### src/rtl/gf_pkg.sv
// Shared types and width helpers for the carry-less multiplier.
package gf_pkg;

  typedef enum logic [1:0] {
    IDLE = 2'd0,
    RUN  = 2'd1,
    DONE = 2'd2
  } gf_clmul_state_t;

  // Unreduced product width for an m-bit field
  function automatic int gf_prod_w(input int dw);
    return 2 * dw;
  endfunction

  // Iteration counter width
  function automatic int gf_cnt_w(input int dw);
    return $clog2(dw);
  endfunction

endpackage

### src/rtl/gf_clmul_seq.sv
// Sequential GF(2)[x] multiplier: one multiplier bit per cycle, unreduced
// 2*DATA_WIDTH product handed to the reduction stage over valid/ready.
// Optional macro GF_CLMUL_EARLY_EXIT_EN: leave RUN as soon as the remaining
// multiplier bits are all zero (same result, operand-dependent latency).
module gf_clmul_seq
  import gf_pkg::*;
#(
  parameter int DATA_WIDTH = 32
) (
  input  logic                              clk,
  input  logic                              resetn,
  input  logic                              in_valid,
  output logic                              in_ready,
  input  logic [DATA_WIDTH-1:0]             a_in,
  input  logic [DATA_WIDTH-1:0]             b_in,
  output logic                              out_valid,
  input  logic                              out_ready,
  output logic [gf_prod_w(DATA_WIDTH)-1:0]  product,
  output logic                              busy
);

  localparam int PW = gf_prod_w(DATA_WIDTH);
  localparam int CW = gf_cnt_w(DATA_WIDTH);
  localparam logic [CW-1:0] CNT_LAST = CW'(DATA_WIDTH - 1);

  gf_clmul_state_t       state_q, state_d;
  logic [PW-1:0]         acc_q, acc_d;
  logic [PW-1:0]         a_sh_q, a_sh_d;
  logic [DATA_WIDTH-1:0] b_sh_q, b_sh_d;
  logic [CW-1:0]         cnt_q, cnt_d;
  logic                  last_iter;

  // Next-state and datapath: load in IDLE, shift/XOR in RUN, hold in DONE
  always_comb begin
    state_d   = state_q;
    acc_d     = acc_q;
    a_sh_d    = a_sh_q;
    b_sh_d    = b_sh_q;
    cnt_d     = cnt_q;
    last_iter = 1'b0;
    unique case (state_q)
      IDLE: begin
        if (in_valid) begin
          a_sh_d  = PW'(a_in);
          b_sh_d  = b_in;
          acc_d   = '0;
          cnt_d   = '0;
          state_d = RUN;
        end
      end
      RUN: begin
        if (b_sh_q[0]) acc_d = acc_q ^ a_sh_q;
        a_sh_d    = a_sh_q << 1;
        b_sh_d    = b_sh_q >> 1;
        last_iter = (cnt_q == CNT_LAST);
`ifdef GF_CLMUL_EARLY_EXIT_EN
        // No set bits left above the current one: the product is final
        if ((b_sh_q >> 1) == '0) last_iter = 1'b1;
`endif
        // Counter parks on the last value instead of wrapping
        cnt_d = (cnt_q == CNT_LAST) ? cnt_q : cnt_q + CW'(1);
        if (last_iter) state_d = DONE;
      end
      DONE: begin
        if (out_ready) state_d = IDLE;
      end
      default: state_d = IDLE;
    endcase
  end

  // State and datapath registers; reset drops any in-flight product
  always_ff @(posedge clk or negedge resetn) begin
    if (!resetn) begin
      state_q <= IDLE;
      acc_q   <= '0;
      a_sh_q  <= '0;
      b_sh_q  <= '0;
      cnt_q   <= '0;
    end else begin
      state_q <= state_d;
      acc_q   <= acc_d;
      a_sh_q  <= a_sh_d;
      b_sh_q  <= b_sh_d;
      cnt_q   <= cnt_d;
    end
  end

  // Handshake outputs decode state only; product comes straight off acc
  assign in_ready  = (state_q == IDLE);
  assign out_valid = (state_q == DONE);
  assign busy      = (state_q == RUN);
  assign product   = acc_q;

endmodule

### config.mk
export PLATFORM = ihp-sg13g2
export DESIGN_NAME = gf_clmul_seq
export DESIGN_NICKNAME = d
export VERILOG_FILES = /design/src/rtl/gf_pkg.sv /design/src/rtl/gf_clmul_seq.sv
export SDC_FILE = /design/constraint.sdc
export NUM_CORES = 1
export LEC_CHECK = 0
export BUFFER_PORTS_ARGS = -buffer_cell sg13g2_buf_1
export CAP_MARGIN = 15
export CORE_ASPECT_RATIO = 0.6
export CORE_MARGIN = 17
export CORE_UTILIZATION = 55
export CTS_CLUSTER_DIAMETER = 30
export DETAILED_ROUTE_END_ITERATION = 8
export GPL_ROUTABILITY_DRIVEN = 0
export PLACE_DENSITY = 0.79
export SLEW_MARGIN = 20
export SYNTH_ARGS = -nofsm -noshare
export SYNTH_HDL_FRONTEND = slang
export SYNTH_SLANG_ARGS = --single-unit
### constraint.sdc
create_clock -name clk -period 1.1 [get_ports clk]
set_input_delay 0.165 -clock clk [delete_from_list [all_inputs] [get_ports clk]]
set_output_delay 0.165 -clock clk [all_outputs]
set_load 0.05 [all_outputs]
==> results of run 1 <==
cell usage in the layout, fill, tap and decap left out, types with 2 or more instances in the layout:
master         count
buf_1            187
dfrbpq_1         165
mux2_1           124
inv_1             74
o21ai_1           71
or3_1             64
buf_8             57
a21oi_2           56
and2_1            34
a21o_1            33
buf_2             31
buf_4             24
buf_16            18
a21oi_1           11
nand2b_1           3
nor3_1             3
nor2b_2            2
nand2_1            2
and4_1             2
nor2_1             2
and3_1             2
nand3_1            2
dlygate4sd3_1      2
dfrbpq_2           2
worst min-delay path: cells and delay by family:
kind / cells / cell delay [ns]
simple gates: 1 / 0.08
compound gates: 1 / 0.04
buf+inv: 1 / 0.06
final cells by class:
class	instances	area share
inverter	67	0.0199
clock inverter	7	0.00208
timing repair buffer	270	0.146
sequential	167	0.447
clock buffer	49	0.0821
multi-input combinational	414	0.303
registers in the layout, indices dropped and copies added (netlist names):
register and count:
state_q 2, cnt_q 5, b_sh_q 32, product 64, a_sh_q 64
kinds of logic (layout without fill, tap and decap cells):
kind of cell	count (synthesis)	count (layout)
AOI/OAI and AO/OA	171	171
DFF	167	167
muxes	124	124
and+or+nand+nor	119	119
buffers and inverters	114	393
per-stage QoR:
| step | instances | power (mW) | setup slack [ns] | area [um2] | util |
|---|---|---|---|---|---|
| detailed placement | 903 | 24.3 | -0.0330 | 16400 | 0.615 |
| global placement | 902 | 23.6 | 0.0171 | 16400 | 0.615 |
| global route | 974 | 32.6 | -0.0602 | 18300 | 0.686 |
| CTS | 967 | 30.9 | -0.0156 | 18100 | 0.679 |
| floorplan | 695 | 22.4 | 0.0359 | 15200 | - |
| finish | 974 | 31.2 | 0.00785 | 18300 | 0.686 |
routing by layer:
metal,GRT usage,share of wire,up-vias
Metal2,0.242,0.55,2855
Metal3,0.142,0.43,126
Metal5,0,0,-
Metal1,-,-,3101
Metal4,0.000766,0.022,0
where the power goes:
group / total [mW] / internal, mW / switching (mW)
Combinational: 11.3 / 5.59 / 5.73
Clock: 6.35 / 4.33 / 2.02
Sequential: 13.6 / 12.2 / 1.33
Total: 31.2 / 22.2 / 9.09
final timing paths:
path | slack (ns) | to | start
worst max-delay path | 0.008 | busy | state_q[0]$_DFFE_PN0P_
worst min-delay path | 0.03 | state_q[1]$_DFFE_PN0P_ | out_ready
worst max register to register | 0.04 | product[20]$_DFFE_PN0P_ | state_q[1]$_DFFE_PN0P_
worst min register to register | 0.32 | a_sh_q[63]$_DFFE_PN0P_ | a_sh_q[63]$_DFFE_PN0P_
max in group asynchronous | 0.53 | b_sh_q[21]$_DFFE_PN0P_ | resetn
min in group asynchronous | 0.18 | a_sh_q[57]$_DFFE_PN0P_ | resetn
what timing repair did:
item | CTS | global route
pin swaps | 1 | 2
hold buffers | 2 | 0
setup buffers | 6 | 7
resized for setup | 15 | 23
endpoints found under the setup margin | 46 | 137
hold endpoints to repair | 2 | 0
==> impl_metrics.tcl, run 1 <==
set metrics [dict create \
    slew_viol_final 0 \
    boundaryPins 135 \
    netlist_instances 695 \
    ys_dominant_reg_cell "dfrbpq_1" \
    clockBufferDepth 3 \
    startpoint_type "flip-flop" \
    tightestPinTransition_ns 0.259 \
    vdd_drop_max_uv 42900 \
    ys_seq_elements 167 \
    die_y_um 163 \
    drc_errors 0 \
    crit_top_cell "buf_16" \
    nWellTaps 0 \
    finalHoldViolations 0 \
    nFillCells 1143 \
    end_kind "primary output" \
    crit_buf_inv 3 \
    crit_arrival_ns 0.93 \
    grt_overflow 0 \
    diodes 0 \
    power_density_nw_per_um2 1700 \
    synth_compound_area_frac 0.130 \
    syn_to_final_growth_pct 20.4 \
    relSlewSlack 0.897 \
    portBuffers 134 \
    clk_pin_slew_ns 0.03 \
    ys_types 24 \
    grt_usage 0.0932 \
    design.die.area_um2 40500 \
    syn_nets 763 \
    outcome "finished, violations left" \
    rows 33 \
    firstDrtPassIters 4 \
    numCtsBuffers 49 \
    worst_path_largest_cell_delay_ns 0.20 \
    yosys-top-cells-count "dfrbpq_1, mux2_1, o21ai_1" \
    finalSetupViolations 0 \
    synthXorXnorAreaFrac 0 \
    wl_metal3_um 12300 \
    core_um2 26700 \
    drive_gt1_frac 0.196 \
    min_path_cells 3 \
    synth_comb_area_leader "multiplexers" \
    grt_max_degree 17 \
    synth_top_area_cell "dfrbpq_1" \
    netlist.area_leader.share 0.537 \
    worstHoldPathType "in -> reg" \
    post-route-min-period_ns 1.09 \
    rr_worst_depth 7 \
    cts_tree "done" \
    crit_family "buffers and inverters" \
    detail_route.vias_per_cell 6.24 \
    drtAntennaViolNets 0 \
    grt_setup_unrepaired "yes" \
    violations "max-fanout violations" \
    grt_pass1_vias 6447 \
    htree_levels 5 \
    synthMuxAreaShare 0.148 \
    tns_ns 0 \
    synthTopCellsByArea "dfrbpq_1, mux2_1, a21oi_2, or3_1, o21ai_1" \
    critPathKind "reg -> out" \
    multi_input_area_um2 5560 \
    fin_crit_sh 0.993 \
    syn_area_um2 15200 \
    cp_slowest_cell "dfrbpq_2" \
    cts_root_buffer "buf_8" \
    avgSynthCellArea_um2 21.9 \
    final_nets 1037 \
    skew_ns 0.00737 \
    dpl.hpwl_um 21300 \
    wl_per_cell_um 29.2 \
    seq_area_frac_synth 0.537 \
    vias 6082 \
    finalHoldWorstSlack_ns 0.0274 \
    crit_path_cell_trace "nor2b_2 > buf_8 > buf_16 > buf_16" \
    grt_pass1_wl_um 44800 \
    initialDrtViolationCount 256 \
    regArea_um2 8180 \
    cp.required_ns 0.94 \
    ys.warnings.count 1 \
    critPathMaxFanout 7 \
    drv_fanout 1 \
    cts_sinks 167 \
    wl_metal4_um 616 \
    grt_antenna_before_repair 0 \
    drv_cap 0 \
    post_synth_and_or_nand_nor_area_fraction 0.0875 \
    synth_most_common_cell "dfrbpq_1" \
    die_x_um 249 \
    routed_wirelength_um 28500 \
    start_util 0.570 \
    cp.depth 4 \
    clock_latency_ns 0.37 \
    metal2_length_um 15600 \
    fmax_ghz 0.916 \
    p_leak_nw 688 \
]
Power figures use the tool's default switching activity.
==> inputs of run 2 (changes only) <==
==> constraint.sdc (replaced) <==
create_clock -name clk -period 1.22 [get_ports clk]
set_input_delay 0.183 -clock clk [delete_from_list [all_inputs] [get_ports clk]]
set_output_delay 0.183 -clock clk [all_outputs]
set_load 0.05 [all_outputs]
==> impl_metrics.tcl, run 2 (synthesis gave the netlist of run 1 again) <==
set metrics [dict create \
    grt_max_degree 17 \
    routed_wirelength_um 28200 \
    wl_per_cell_um 29.6 \
    violations "max-fanout violations" \
    drc_errors 0 \
    grt_usage 0.0939 \
    clk_pin_slew_ns 0.03 \
    metal2_usage 0.242 \
    grt_setup_unrepaired "yes" \
    finalHoldViolations 0 \
    core_um2 26700 \
    firstDrtPassIters 4 \
    cts_sinks 167 \
    p_leak_nw 705 \
    finalHoldWorstSlack_ns 0.0200 \
    design.die.area_um2 40500 \
    grt_pass1_wl_um 44700 \
    slew_viol_final 0 \
    end_kind "primary output" \
    syn_to_final_growth_pct 17.3 \
    critPathMaxFanout 6 \
    power_density_nw_per_um2 1530 \
    intPower_mw 19.3 \
    total_power_mw 27.4 \
    diodes 0 \
    crit_arrival_ns 0.98 \
    drv_fanout 1 \
    initialDrtViolationCount 288 \
    tightestPinTransition_ns 0.267 \
    startpoint_type "flip-flop" \
    nWellTaps 0 \
    finalSetupViolations 0 \
    rows 33 \
    final_nets 1017 \
    die_y_um 163 \
    skew_ns 0.00696 \
    layout_commonest_cell "buf_1" \
    top_usage_layer "Metal2" \
    critPathKind "reg -> out" \
    vias 5944 \
    dpl.hpwl_um 21300 \
    grt_overflow 0 \
    seqPwrFrac 0.446 \
    start_util 0.570 \
    outcome "finished, violations left" \
    fmax_ghz 0.859 \
    use_metal4 0 \
    clock_power_share 0.209 \
    pwr-share-comb 0.345 \
    grt_pass1_vias 6365 \
    fin_crit_sh 0.954 \
    metal3_usage 0.145 \
    clock_latency_ns 0.37 \
    post-route-min-period_ns 1.16 \
    vdd_drop_max_uv 17500 \
    netSwitchingFraction 0.294 \
    cp.required_ns 1.04 \
    relSlewSlack 0.893 \
    final_cell_mix "buf_1, dfrbpq_1, mux2_1" \
    drv_cap 0 \
    clockBufferDepth 3 \
    postCtsHoldBufs 0 \
    numCtsBuffers 49 \
    boundaryPins 135 \
    drive_gt1_frac 0.174 \
    cts_root_buffer "buf_8" \
    rrSetupSlack_ns 0.07 \
    worstHoldPathType "in -> reg" \
    portBuffers 134 \
    cts_tree "done" \
    drtAntennaViolNets 0 \
    die_x_um 249 \
    detail_route.vias_per_cell 6.23 \
    grt_antenna_before_repair 0 \
    p_switching_mw 8.06 \
    htree_levels 5 \
]
[run 2: critical path, stage by stage (launching register included)]
cell	delay (ns)
dfrbpq_1	0.25
nor2b_1	0.18
buf_2	0.18
[run 2: final cells by class]
type                    instances  area (um2)
multi-input cells             414        5560
fillers                      1176        8850
clock buffers                  49        1500
repair buffers                250        2210
clock inverters                 7        38.1
flip-flops and latches        167        8180
inverters                      67         365
[run 2: per-stage QoR]
step | util | setup WS (ns) | TNS (ns) | instance area [um2] | cells
2_1_floorplan | - | 0.156 | 0 | 15200 | 695
3_3_place_gp | 0.608 | 0.133 | 0 | 16200 | 893
3_5_place_dp | 0.609 | 0.0795 | 0 | 16300 | 895
4_1_cts | 0.668 | 0.0301 | 0 | 17800 | 952
5_1_grt | 0.669 | -0.00626 | -0.00626 | 17900 | 954
6_report | 0.669 | 0.0563 | 0 | 17900 | 954
[run 2: path summary, 6_finish.rpt]
kind	start	to	cells after the start
setup reg to reg	state_q[0]$_DFFE_PN0P_	a_sh_q[53]$_DFFE_PN0P_	7
min in group asynchronous	resetn	b_sh_q[11]$_DFFE_PN0P_	2
setup / recovery	state_q[1]$_DFFE_PN0P_	out_valid	2
max in group asynchronous	resetn	b_sh_q[21]$_DFFE_PN0P_	4
hold reg to reg	cnt_q[1]$_DFFE_PN0P_	cnt_q[1]$_DFFE_PN0P_	2
hold / removal	b_in[31]	b_sh_q[31]$_DFFE_PN0P_	3
[run 2: routing by layer]
metal	wire, um	vias to the layer above	share of wire
Metal5	0	-	0
Metal4	424	0	0.015
Metal3	12200	94	0.43
Metal1	-	3077	-
Metal2	15600	2773	0.55
[run 2: timing repair]
item                                    in CTS  in global routing
gates resized for setup                      5                  4
endpoints found under the setup margin       3                  7
setup buffers                                1                  2
[run 2: power groups by stage]
stage / clock network (mW) / logic, mW / registers (mW)
after floorplan: 0 / 6.93 / 13.3
after global placement: 0 / 8.88 / 12.1
after detailed placement: 0 / 9.29 / 12.2
after CTS: 5.75 / 9.43 / 12.2
after global routing: 6.01 / 10.2 / 12.4
final: 5.72 / 9.43 / 12.2
